==> src/rtl/digit_serial_adder.sv <==
// digit_serial_adder
//   Multi-cycle adder/subtractor. It processes DIGIT bits per clock through one
//   DIGIT-bit ripple chain, so a WIDTH-bit result takes N = WIDTH/DIGIT RUN cycles.
//
// Ports
//   clk    : clock, rising edge
//   rst    : synchronous active-high reset
//   start  : request an operation (accepted in IDLE or DONE)
//   sub    : 0 = add, 1 = subtract (sampled with start)
//   a, b   : operands (sampled with start)
//   cin    : carry-in for add, ignored for subtract (sampled with start)
//   busy   : digits are being processed
//   done   : one-cycle pulse, sum/cout/ovf valid
//   sum    : result, held from done until the next accepted start
//   cout   : carry out of bit WIDTH-1 (subtract: 1 = no borrow)
//   ovf    : signed overflow
module digit_serial_adder #(
    parameter int unsigned WIDTH = 16,
    parameter int unsigned DIGIT = 4
) (
    input  logic             clk,
    input  logic             rst,
    input  logic             start,
    input  logic             sub,
    input  logic [WIDTH-1:0] a,
    input  logic [WIDTH-1:0] b,
    input  logic             cin,
    output logic             busy,
    output logic             done,
    output logic [WIDTH-1:0] sum,
    output logic             cout,
    output logic             ovf
);

    localparam int unsigned N    = WIDTH / DIGIT;
    localparam int unsigned CW   = (N > 1) ? $clog2(N) : 1;
    localparam logic [CW-1:0] LAST = CW'(N - 1);

    generate
        if (WIDTH < 1 || DIGIT < 1 || (WIDTH % DIGIT) != 0) begin : g_bad_params
            $error("digit_serial_adder: WIDTH must be >= 1 and a multiple of DIGIT");
        end
    endgenerate

    typedef enum logic [1:0] {StIdle, StRun, StDone} state_e;

    state_e           state_q, state_d;
    logic [WIDTH-1:0] a_q, a_d;
    logic [WIDTH-1:0] b_q, b_d;
    logic [WIDTH-1:0] sum_q, sum_d;
    logic             carry_q, carry_d;
    logic             cout_q, cout_d;
    logic             ovf_q, ovf_d;
    logic [CW-1:0]    cnt_q, cnt_d;

    logic [DIGIT-1:0]       dig_sum;
    logic                   dig_carry;
    logic                   dig_msb_cin;
    logic                   rip_c;
    logic [WIDTH+DIGIT-1:0] sum_shift;

    // The operand registers shift right by one digit per RUN cycle, so the
    // current digit k always sits in the low DIGIT bits. This avoids a
    // WIDTH-wide digit-select mux on each operand.
    always_comb begin
        rip_c       = carry_q;
        dig_msb_cin = carry_q;
        dig_sum     = '0;
        for (int i = 0; i < int'(DIGIT); i++) begin
            dig_msb_cin = rip_c;
            dig_sum[i]  = a_q[i] ^ b_q[i] ^ rip_c;
            rip_c       = (a_q[i] & b_q[i]) | (rip_c & (a_q[i] ^ b_q[i]));
        end
        dig_carry = rip_c;
    end

    // Result digits enter at the top and move down; after N cycles digit k
    // has landed in bits k*DIGIT +: DIGIT.
    assign sum_shift = {dig_sum, sum_q};

    always_comb begin
        state_d = state_q;
        a_d     = a_q;
        b_d     = b_q;
        sum_d   = sum_q;
        carry_d = carry_q;
        cout_d  = cout_q;
        ovf_d   = ovf_q;
        cnt_d   = cnt_q;

        case (state_q)
            StIdle, StDone: begin
                if (start) begin
                    a_d     = a;
                    b_d     = sub ? ~b : b;
                    carry_d = sub | cin;
                    sum_d   = '0;
                    cnt_d   = '0;
                    state_d = StRun;
                end else begin
                    state_d = StIdle;
                end
            end
            StRun: begin
                a_d     = a_q >> DIGIT;
                b_d     = b_q >> DIGIT;
                sum_d   = sum_shift[WIDTH+DIGIT-1:DIGIT];
                carry_d = dig_carry;
                cnt_d   = cnt_q + 1'b1;
                if (cnt_q == LAST) begin
                    cout_d  = dig_carry;
                    // carry into the MSB of the last digit is the carry into bit WIDTH-1
                    ovf_d   = dig_carry ^ dig_msb_cin;
                    state_d = StDone;
                end
            end
            default: state_d = StIdle;
        endcase
    end

    always_ff @(posedge clk) begin
        if (rst) begin
            state_q <= StIdle;
            a_q     <= '0;
            b_q     <= '0;
            sum_q   <= '0;
            carry_q <= 1'b0;
            cout_q  <= 1'b0;
            ovf_q   <= 1'b0;
            cnt_q   <= '0;
        end else begin
            state_q <= state_d;
            a_q     <= a_d;
            b_q     <= b_d;
            sum_q   <= sum_d;
            carry_q <= carry_d;
            cout_q  <= cout_d;
            ovf_q   <= ovf_d;
            cnt_q   <= cnt_d;
        end
    end

    assign busy = (state_q == StRun);
    assign done = (state_q == StDone);
    assign sum  = sum_q;
    assign cout = cout_q;
    assign ovf  = ovf_q;

endmodule

==> config.mk <==
export PLATFORM = asap7
export DESIGN_NAME = digit_serial_adder
export DESIGN_NICKNAME = d
export VERILOG_FILES = /design/src/rtl/digit_serial_adder.sv
export SDC_FILE = /design/constraint.sdc
export NUM_CORES = 1
export LEC_CHECK = 0
export ABC_AREA = 1
export BUFFER_PORTS_ARGS = -buffer_cell BUFx2_ASAP7_75t_R
export CORE_ASPECT_RATIO = 1.75
export CORE_MARGIN = 3
export CORE_UTILIZATION = 35
export CORNER = BC
export DETAILED_ROUTE_END_ITERATION = 12
export MAX_ROUTING_LAYER = M5
export PLACE_DENSITY = 0.52
export SLEW_MARGIN = 30
export SYNTH_ARGS = -nofsm -noshare
export SYNTH_HDL_FRONTEND = slang
export SYNTH_SLANG_ARGS = --single-unit
==> constraint.sdc <==
# times in ps, capacitances in fF
create_clock -name clk -period 250 [get_ports clk]
set_input_delay 25 -clock clk [delete_from_list [all_inputs] [get_ports clk]]
set_output_delay 25 -clock clk [all_outputs]
set_load 5 [all_outputs]
Yosys cells after proc, flatten, opt, wreduce, memory -nomap -nowiden --
Index checks and enable logic that the tools add are counted. Widths: inputs -> output; s select.
Word-level totals: flip-flop bits (word level) 55, bits of input ports 37, output and inout bits 20
Operators by class: add/subtract/negate cells 1, equal/unequal tests 5, mux-type cells 14, bitwise logic cells 23, reduce and logical (&&, ||, !) cells 5
Operator list (count):
- $pmux 16 s2 | 3
- $mux 16 | 4
- $not 16->16 | 1
- $xor 1x1->1 | 9
- $and 1x1->1 | 8
- $pmux 2 s2 | 2
- $or 1x1->1 | 5
- $eq 2x2->1 const B | 2
- $mux 2 | 2
- $reduce_and 2->1 | 2
- $add 2x1->2 const B | 1
- $eq 2x1->1 const B | 1
- $logic_not 2->1 | 1
- $mux 1 | 2
- $ne 2x1->1 const B | 1
- $ne 2x2->1 const B | 1
- $pmux 1 s2 | 1
- $reduce_bool 2->1 | 1
- $reduce_or 2->1 | 1

Depth between registers and ports, before layout --
Gate-level depths: netlist (run 1).
depth after elaboration 10, mapped depth 9, mapped depth without buffers 9

Worst setup path after synthesis (run 1) --
Ideal clock, no wire load.
kind register to register, start point register b_q[0], end point register ovf_q, in the netlist ovf, arrival 203.3 ps, slack 35.3 ps, stages on the path, launching flop included 10, path buffers 0, clock period less this slack 214.7 ps, cell sequence DFFHQNx1 -> INVx1 -> FAx1 -> FAx1 -> INVx1 -> FAx1 -> FAx1 -> XNOR2x2 -> OAI21x1 -> AOI21x1
On the way: word-level cells in the longest chain between the ends 10, elaborated cells on any way between the ends 11, those cells by class 11 x bitwise
RTL lines:
- start: declaration | line 49 | logic [WIDTH-1:0] b_q, b_d;
- start signal: assignment | line 125 | b_q <= '0;
- start signal: assignment | line 134 | b_q <= b_d;
- $xor 1x1->1 | line 72 | rip_c = (a_q[i] & b_q[i]) | (rip_c & (a_q[i] ^ b_q[i]));
- $and 1x1->1 | line 72
- $or 1x1->1 * | line 72
- $and 1x1->1 * | line 72
- $or 1x1->1 * | line 72
- $and 1x1->1 * | line 72
- $or 1x1->1 * | line 72
- $and 1x1->1 | line 72
- $or 1x1->1 | line 72
- $xor 1x1->1 * | line 113 | ovf_d = dig_carry ^ dig_msb_cin;
- end signal: assignment | line 138 | ovf_q <= ovf_d;
- end: declaration | line 53 | logic ovf_q, ovf_d;
Mark *: on every way between the ends. The rest lies on a longest branch, timed or not. A chain may end at the register's enable or synchronous reset.

Worst setup path after layout (run 1) --
start point register state_q[1], end point output busy
On the way: word-level cells in the longest chain between the ends 1
RTL lines:
- start: declaration | line 47 | state_e state_q, state_d;
- start signal: assignment | line 123 | state_q <= StIdle;
- start signal: assignment | line 132 | state_q <= state_d;
- $eq 2x1->1 | line 143 | assign busy = (state_q == StRun);
- end: declaration | line 28 | output logic busy,
Every way passes these cells.

==> metrics.md, run 1 <==
| Metric | Value |
|---|---|
| Root buf cell | BUFx4 |
| Yosys reg bits | 55 |
| Mapped Cells | 330 |
| Post-route cell area | 50.6 um^2 |
| Syn. warnings | 1 |
| Final clock skew | 3.23 ps |
| DRC Markers | 0 |
| Compound-Gate Fraction of Synth Area | 23.2% |
| Distinct cells, synth | 19 |
| Run status | finished clean |
| Detailed placer's ending HPWL | 665 um |
| Synthesis-to-finish area growth | 19.0% |
| Peak supply drop | 0.00404 V |
| Min cycle time layout | 232 ps |
| Worst hold endpoint | state_q[0] |
| Syn Area/Cell | 0.129 um^2 |
| Total wire length | 854 um |
| Rows | 53 |
| Gr usage total | 4.67% |
| Cell area after placement | 48.5 um^2 |
| Vias per cell | 5.28 |
| Post-synthesis simple-gate area fraction | 20.7% |
| R2R depth | 9 |
| Clk Latency, worst-skew pair | 45 ps |
| Max-cap viol count | 0 |
| CTS tree | done |
| Post-route ant nets | 0 |
| WL per Instance | 1.69 um |
| I/O pin cnt | 57 |
| First-pass GRT wire length | 1.37 mm |
| Pwr dens | 14400 nW/um^2 |
| Worst Setup End Kind | output port |
| Post-synthesis xor/xnor area fraction | 6.41% |
| Final slew viol count | 0 |
| Int Pwr | 0.509 mW |
| Startpoint Class | flip-flop |
| Placer Congestion | 0.536 |
| Largest family of logic cells by synthesized area | compound AO/OA/AOI/OAI gates |
| Net Sw Frac | 30.1% |
| Net Sw Power | 0.219 mW |
| Ant diodes | 0 |
| Worst R2R Start | b_q[0] |
| Worst EP required | 225 ps |
| Cell total after placement | 480 |
| Slew HR | 62.3% |
| Final setup fails | 0 |
| Final Hold Vio Count | 0 |
| Synthesized area | 42.5 um^2 |
| Wl on M2 | 316 um |
| FF-to-FF setup slack | 30 ps |
| Fin Setup TNS | 0 ps |
| Clock network power share | 26.7% |
| Fin cells | 505 |
| Die Height | 20.6 um |
| Worst hold path type | input port to flip-flop |
| Core ar. | 118 um^2 |
| Leak pwr | 30.1 nW |
| Starting DRT DRC Count | 39 |
| Num CTS Buffers | 5 |
| Starting Density | 36.0% |
| Mapped Nets | 371 |
| Tcrit/Tclk final | 92.7% |
| Max stage delay on crit path | 46 ps |
| CTS max path bufs | 2 |
| Die W | 14.3 um |
| Critical path type | flip-flop to output port |
| Clock-pin slew on the worst setup and hold paths | 21 ps |
| DIE AREA | 295 um^2 |
| H-tree lvl count | 2 |
| Post-layout net count | 439 |
| Pre-Repair DR Iteration Count | 2 |
| CP arrival | 207 ps |
| RSZ-0062 raised after global routing | no |
| RR Endpoint | ovf |
| Largest net degree at the start of global routing | 35 |
| Clk sink count | 55 |
| Worst-Margin Slew | 121 ps |
| Via count | 2664 |
| Adder-Cell Fraction of Synth Area | 1.92% |
| M3 Wirelength | 418 um |
| Achievable frequency | 4310 MHz |
| Seq/Total Area, Yosys | 37.7% |
| Remaining Overflow, GRT | 0 |
| Hold depth | 3 |
| Flop pwr share | 50.1% |
| Layout cell share with drive strength beyond 1 | 29.3% |
| WL M4 | 67 um |
| Vias in the first global route | 2636 |
| Critical Path, Cell by Cell | INVx1, NOR2x1, BUFx3, BUFx2 |
| IO buf count | 56 |
| Critical path peak fanout | 29 |
| Gate power share | 23.2% |
| Hold path start | start |
| Crit path max-delay cell type | DFFHQNx1 |
-- metal layers --
metal / up-vias / global-route usage (%) / share of wire [%]
M2: 1421 / 6.86 / 37
M5: 0 / 1.61 / 6.0
M3: 66 / 7.21 / 49
M1: 1140 / - / -
M7: - / - / 0
M4: 37 / 1.82 / 7.8
M6: 0 / - / 0
-- how the worst max path moves through the flow --
stage,slack [ps],end,cells after the start,start
floorplan,35,ovf,9,b_q[0]
global placement,28,ovf,9,b_q[0]
detailed placement,28,ovf,9,b_q[0]
CTS,18,busy,4,state_q[1]
global route,10,busy,4,state_q[1]
finish,18,busy,4,state_q[1]
-- timing repair --
item | CTS | global route
resized for setup | 0 | 0
hold buffers | 17 | 0
setup buffers | 0 | 0
endpoints found under the hold margin | 21 | 0
-- critical path: cells and delay by family (launching register included) --
kind / cells / cell delay (ps)
buf+inv: 3 / 89
flops: 1 / 46
simple gates: 1 / 14
-- power by group through the flow --
stage	logic [mW]	registers (mW)	clock network, mW
finish	0.169	0.365	0.194
global placement	0.165	0.378	0
CTS	0.172	0.365	0.202
global route	0.179	0.366	0.210
floorplan	0.144	0.377	0
detailed placement	0.166	0.378	0
-- registers in the layout, indices dropped and copies added, names as in the netlist --
register,flops
cnt_q,2
cout,1
state_q,2
carry_q,1
sum,16
ovf,1
b_q,16
a_q,16
-- layout make-up --
cell class,instances,area [um^2]
clock buffers,7,0.860
clock inverters,1,0.0729
fillers,638,67.6
inverters,53,2.32
multi-input cells,202,22.2
flip-flops and latches,55,16.0
well taps,106,3.09
repair buffers,81,6.02
-- placed cells by master (no fill, tap or decap) --
cell type | Yosys | layout
BUFx4f | 0 | 1
BUFx3 | 4 | 8
AO21x1 | 1 | 1
INVx3 | 0 | 1
OAI21x1 | 1 | 1
OR2x2 | 8 | 8
AOI21x1 | 64 | 64
XNOR2x2 | 1 | 1
INVx1 | 53 | 53
AND2x2 | 1 | 1
BUFx2 | 10 | 73
FAx1 | 4 | 4
AOI22x1 | 13 | 13
XOR2x2 | 16 | 16
BUFx12 | 0 | 1
OA22x2 | 1 | 1
NOR2x1 | 17 | 17
NAND2x1 | 73 | 73
NOR2x2 | 1 | 1
AOI211x1 | 1 | 1
DFFHQNx1 | 55 | 55
BUFx4 | 0 | 5
-- cell usage after synthesis --
cell	instances	area (um^2)
NAND2x1	73	6.39
BUFx2	10	0.729
AND2x2	1	0.0875
AOI22x1	13	1.90
AO21x1	1	0.0875
XNOR2x2	1	0.160
AOI211x1	1	0.175
NOR2x2	1	0.146
NOR2x1	17	1.49
AOI21x1	64	7.46
XOR2x2	16	2.57
BUFx3	4	0.350
DFFHQNx1	55	16.0
OA22x2	1	0.146
OAI21x1	1	0.117
BUFx6f	6	0.875
INVx1	53	2.32
OR2x2	8	0.700
FAx1	4	0.816
-- per-stage QoR --
step                setup slack, ps  hold WS [ps]  utilization, %  total power, mW
finish                         18.2          2.45            42.8            0.729
global route                   9.95          2.02            42.8            0.755
CTS                            18.1          1.00            42.8            0.739
detailed placement             27.6          40.2            41.0            0.544
global placement               27.7          39.9            41.0            0.544
floorplan                      35.3          28.7               -            0.522
-- cell families (layout without fill, tap and decap cells) --
group           Yosys count  after routing
flops                    55             55
buf+inv                  73            142
fa+ha+maj                 4              4
xor+xnor                 17             17
compound gates           81             81
simple gates            100            100
Note: power is estimated with default switching activity, not from simulation.
==> run 2: changes to the inputs <==
- PLACE_DENSITY: 0.52 -> 0.59
- RECOVER_POWER: default -> 100
==> run 2 against run 1 <==
  * Worst setup slack better by 4.0 ps
  * Clock skew is 1.1 ps lower
  * Design area down 0.40%
  * Flip-flop and latch count stayed put
  * Core utilization decreased by 0.17 points
  * Die area is the same
  * Final cell count decreased by 0.40%
  * Non-clock buffer count decreased by 2
  * Register-to-register slack worse by 4 ps
  * Maximum frequency increased by 1.7%
  * Critical path depth did not move
  * First-iteration DRC count is 21% lower
  * Largest cell class unchanged
==> metrics.md, run 2 (synthesis results as in run 1) <==
| Metric | Value |
|---|---|
| Run status | finished clean |
| Gr usage total | 4.51% (-0.15 points) |
| Detailed placer's ending HPWL | 644 um (-3.2%) |
| CTS max path bufs | 2 (unchanged) |
| M3 Wirelength | 405 um (-3.1%) |
| Remaining Overflow, GRT | 0 (unchanged) |
| Hold_ws | 3.24 ps (+0.786 ps) |
| DRC Markers | 0 (unchanged) |
| Total Power | 0.726 mW (-0.32%) |
| Layout cell share with drive strength beyond 1 | 28.7% (-0.61 points) |
| Max-cap viol count | 0 (unchanged) |
| Crit path max-delay cell type | DFFHQNx1 |
| Clk sink count | 55 (unchanged) |
| First-pass GRT wire length | 1.34 mm (-2.3%) |
| Wl on M2 | 287 um (-9.2%) |
| Vias per cell | 5.11 (-3.2%) |
| Achievable frequency | 4390 MHz (+1.7%) |
| Critical path type | flip-flop to output port |
| Via count | 2569 (-3.6%) |
| Die Height | 20.6 um (unchanged) |
| Num CTS Buffers | 5 (unchanged) |
| Final clock skew | 2.16 ps (-1.06 ps) |
| DIE AREA | 295 um^2 (unchanged) |
| CTS tree | done |
| Starting DRT DRC Count | 31 (-21%) |
| Critical path peak fanout | 29 (unchanged) |
| Rows | 53 (unchanged) |
| Min cycle time layout | 228 ps (-3.98 ps) |
| Root buf cell | BUFx4 |
| Critical Path, Cell by Cell | INVx1, NOR2x1, BUFx3, BUFx2 |
| Startpoint Class | flip-flop |
| Worst-Margin Slew | 142 ps (+21.1 ps) |
| Pwr dens | 14400 nW/um^2 (about the same) |
| Starting Density | 36.0% (unchanged) |
| Final Core Density | 42.7% (-0.17 points) |
| Pre-Repair DR Iteration Count | 4 (+2) |
| RSZ-0062 raised after global routing | no |
| Final slew viol count | 0 (unchanged) |
| Largest net degree at the start of global routing | 35 (unchanged) |
| I/O pin cnt | 57 (unchanged) |
| Post-layout net count | 437 (-0.46%) |
| Vias in the first global route | 2680 (+1.7%) |
| Leak pwr | 29.9 nW (-0.55%) |
| Commonest non-fill, non-tap cells in the layout | BUFx2 (75), NAND2x1 (73), AOI21x1 (64), DFFHQNx1 (55), INVx1 (53) |
| Total wire length | 809 um (-5.3%) |
| CP arrival | 203 ps (-4 ps) |
| Worst hold path type | input port to flip-flop |
| Worst EP required | 225 ps (about the same) |
| WL M4 | 72 um (+7.5%) |
| H-tree lvl count | 2 (unchanged) |
| Worst path top cell family by delay | buffers and inverters |
| Max stage delay on crit path | 47 ps (about the same) |
| WL per Instance | 1.61 um (-4.9%) |
| Ant diodes | 0 (unchanged) |
| Fin Setup TNS | 0 ps (unchanged) |
| WP buf/inv | 3 (unchanged) |
| Final Hold Vio Count | 0 (unchanged) |
| Worst Setup End Kind | output port |
| Post-route cell area | 50.4 um^2 (-0.40%) |
| Clk Latency, worst-skew pair | 44 ps (about the same) |
| Cell area after placement | 48.5 um^2 (about the same) |
| Final setup fails | 0 (unchanged) |
| Die W | 14.3 um (unchanged) |
| Peak supply drop | 0.00501 V (+24%) |
| Core ar. | 118 um^2 (unchanged) |
| Tcrit/Tclk final | 91.1% (-1.6 points) |
| Slew HR | 55.7% (-6.6 points) |
| Commonest non-fill, non-tap cell in the layout | BUFx2 |
| Synthesis-to-finish area growth | 18.5% |
| Post-route ant nets | 0 (unchanged) |
| Clock-pin slew on the worst setup and hold paths | 22 ps (about the same) |
| IO buf count | 56 (unchanged) |
| Placer Congestion | 0.527 (-1.6%) |
-- run 2: worst paths after layout --
| check | depth (start not counted) | from | to | slack, ps |
|---|---|---|---|---|
| setup reg to reg | 9 | b_q[0] | ovf | 26 |
| hold reg to reg | 1 | ovf | ovf | 39 |
| setup / recovery | 4 | state_q[1] | busy | 22 |
| hold / removal | 3 | start | state_q[0] | 3 |
-- run 2: per-layer routing --
metal / share of wire, % / vias up / track usage (%)
M1: - / 1136 / -
M2: 35 / 1310 / 6.49
M3: 50 / 88 / 7.22
M4: 8.9 / 35 / 1.62
M5: 5.3 / 0 / 1.52
M6: 0 / 0 / -
M7: 0 / - / -
-- run 2: area by class of cell --
type | count | area (um^2)
clock buffer | 7 | 0.860
clock inverter | 1 | 0.0729
fill | 640 | 67.8
inverter | 53 | 2.32
multi-input combinational | 202 | 22.2
sequential | 55 | 16.0
tap | 106 | 3.09
timing repair buffer | 79 | 5.88
-- run 2: worst reg2reg max path, stage delays in order (launching register included) --
cell	delay (ps)
DFFHQNx1	38
INVx1	14
FAx1	27
FAx1	19
INVx1	13
FAx1	23
FAx1	33
XNOR2x2	28
OAI21x1	8
AOI21x1	11
-- run 2: through the flow --
stage	setup WS (ps)	instances
after floorplan	35.3	330
after global placement	27.7	479
after detailed placement	23.3	479
after CTS	21.1	503
after global routing	13.1	503
final	22.2	503
-- run 2: repair_timing --
item | CTS | global route
setup endpoints to repair | 0 | 0
hold endpoints to repair | 16 | 0
resized for setup | 0 | 0
setup buffers | 0 | 0
hold buffers | 16 | 0
-- run 2: power by group --
part           internal [mW]  switching, mW
combinational         0.0666          0.101
clock                 0.0872          0.107
sequential             0.355         0.0101
total                  0.509          0.218
==> run 3: changes to the inputs <==
- CELL_PAD_IN_SITES_DETAIL_PLACEMENT: default -> 0
- CELL_PAD_IN_SITES_GLOBAL_PLACEMENT: default -> 1
- PLACE_DENSITY: 0.59 -> 0.7
==> run 3 against run 2 <==
  * Total power grew 3.5%
  * Die area is the same
  * Routed wire length is 2.0% higher
  * Clock power rose by 13%
  * Clock-buffer cell count fell by 1
  * Core utilization up 0.14 points
  * First-iteration DRC count shrank 23%
  * Sequential share of layout area is 0.10 points lower
==> metrics.md, run 3 (synthesis results as in run 1) <==
| Metric | Value |
|---|---|
| Detailed placer's ending HPWL | 645 um (about the same) |
| Post-layout net count | 437 (unchanged) |
| Leak pwr | 30.1 nW (+0.60%) |
| Critical path type | flip-flop to flip-flop |
| Slew HR | 59.9% (+4.1 points) |
| Largest net degree at the start of global routing | 35 (unchanged) |
| Synthesis-to-finish area growth | 18.9% |
| Pre-Repair DR Iteration Count | 4 (unchanged) |
| Wl on M2 | 289 um (+0.70%) |
| DRC Markers | 0 (unchanged) |
| Clock-pin slew on the worst setup and hold paths | 22 ps (about the same) |
| Post-CTS Setup Repair Bufs | 0 (unchanged) |
| DIE AREA | 295 um^2 (unchanged) |
| Critical path peak fanout | 19 (-34%) |
| Vias in the first global route | 2668 (-0.45%) |
| Final Core Density | 42.8% (+0.14 points) |
| R2R depth | 6 (-3) |
| Startpoint Class | flip-flop |
| Core ar. | 118 um^2 (unchanged) |
| Tcrit/Tclk final | 88.4% (-2.7 points) |
| Commonest non-fill, non-tap cells in the layout | BUFx2 (75), NAND2x1 (73), AOI21x1 (64), DFFHQNx1 (55), INVx1 (53) |
| Fin Setup TNS | 0 ps (unchanged) |
| FF/Latch Area | 16.0 um^2 (unchanged) |
| Achievable frequency | 4520 MHz (+3.1%) |
| Via count | 2666 (+3.8%) |
| Vias per cell | 5.30 (+3.8%) |
| Layout cell share with drive strength beyond 1 | 28.7% (unchanged) |
| Worst Setup End Kind | flip-flop |
| CTS max path bufs | 2 (unchanged) |
| M3 Wirelength | 408 um (+0.74%) |
| Post_cts resized | 0 (unchanged) |
| CP arrival | 254 ps (+51 ps) |
| Post-route ant nets | 0 (unchanged) |
| Ant diodes | 0 (unchanged) |
| CTS tree | done |
| Min cycle time layout | 221 ps (-6.79 ps) |
| Worst EP required | 283 ps (+58 ps) |
| Root buf cell | BUFx4 |
| Starting DRT DRC Count | 24 (-23%) |
| Gr usage total | 4.55% (+0.041 points) |
| Total wire length | 825 um (+2.0%) |
| Pwr dens | 14900 nW/um^2 (+3.2%) |
| IO buf count | 56 (unchanged) |
| Run status | finished clean |
| Hold depth | 3 (unchanged) |
| Peak supply drop | 0.00506 V (+0.97%) |
| Final Hold Vio Count | 0 (unchanged) |
| WL per Instance | 1.64 um (+2.0%) |
| FF-to-FF setup slack | 29 ps (+3 ps) |
| Die Height | 20.6 um (unchanged) |
| RSZ-0062 raised after global routing | no |
| WL M4 | 62 um (-14%) |
| I/O pin cnt | 57 (unchanged) |
| Commonest non-fill, non-tap cell in the layout | BUFx2 |
| Area of the multi-input gates | 22.2 um^2 (unchanged) |
| Clk Latency, worst-skew pair | 45 ps (about the same) |
| Clk sink count | 55 (unchanged) |
| Worst hold path type | input port to flip-flop |
| Starting Density | 36.0% (unchanged) |
| Final clock skew | 2.85 ps (+0.686 ps) |
| Remaining Overflow, GRT | 0 (unchanged) |
| H-tree lvl count | 2 (unchanged) |
| First-pass GRT wire length | 1.34 mm (+0.22%) |
| Worst-Margin Slew | 128 ps (-13.3 ps) |
| Final setup fails | 0 (unchanged) |
| Final slew viol count | 0 (unchanged) |
| Placer Congestion | 0.534 (+1.3%) |
| Die W | 14.3 um (unchanged) |
| Max-cap viol count | 0 (unchanged) |
| Num CTS Buffers | 5 (unchanged) |
| Fillcell total | 645 (+0.78%) |
| Rows | 53 (unchanged) |
[run 3: per-layer routing]
metal	GRT usage [%]	share of wire (%)
M7	-	0
M6	-	0
M5	2.15	7.9
M4	1.40	7.5
M3	7.00	49
M2	6.55	35
[run 3: metrics by stage]
step	std cells	worst slack, ps	area, um^2	total power [mW]	hold slack, ps
finish	503	29.0	50.6	0.752	2.13
global route	503	16.3	50.6	0.776	1.11
CTS	503	25.1	50.8	0.762	0.903
detailed placement	479	25.8	48.5	0.544	39.0
global placement	479	28.1	48.5	0.543	39.3
floorplan	330	35.3	42.5	0.522	28.7
[run 3: report_power, final]
| group | internal (mW) | switching (mW) |
|---|---|---|
| Clock | 0.106 | 0.114 |
| Combinational | 0.0660 | 0.101 |
| Sequential | 0.355 | 0.0100 |
[run 3: path summary, 6_finish.rpt]
| kind | from | to |
|---|---|---|
| worst max-delay path | state_q[1] | a_q[7] |
| worst min-delay path | start | state_q[0] |
| worst max register to register | state_q[1] | a_q[7] |
| worst min register to register | ovf | ovf |
[run 3: cell type report]
cell class	instances	share of cell area (%)
sequential	55	31.7
inverter	53	4.58
timing repair buffer	79	11.6
tap	106	6.11
multi-input combinational	202	43.8
clock buffer	6	1.87
clock inverter	2	0.288
[run 3: what timing repair did]
| item | in CTS | in global routing |
|---|---|---|
| setup endpoints to repair | 0 | 0 |
| hold endpoints to repair | 16 | 0 |
| hold buffers | 16 | 0 |
[run 3: worst max-delay path: stages, from the launching register on]
cell      delay, ps
DFFHQNx1         47
INVx1            12
NOR2x1           11
NOR2x1           48
BUFx2            56
NAND2x1          14
AOI21x1           9
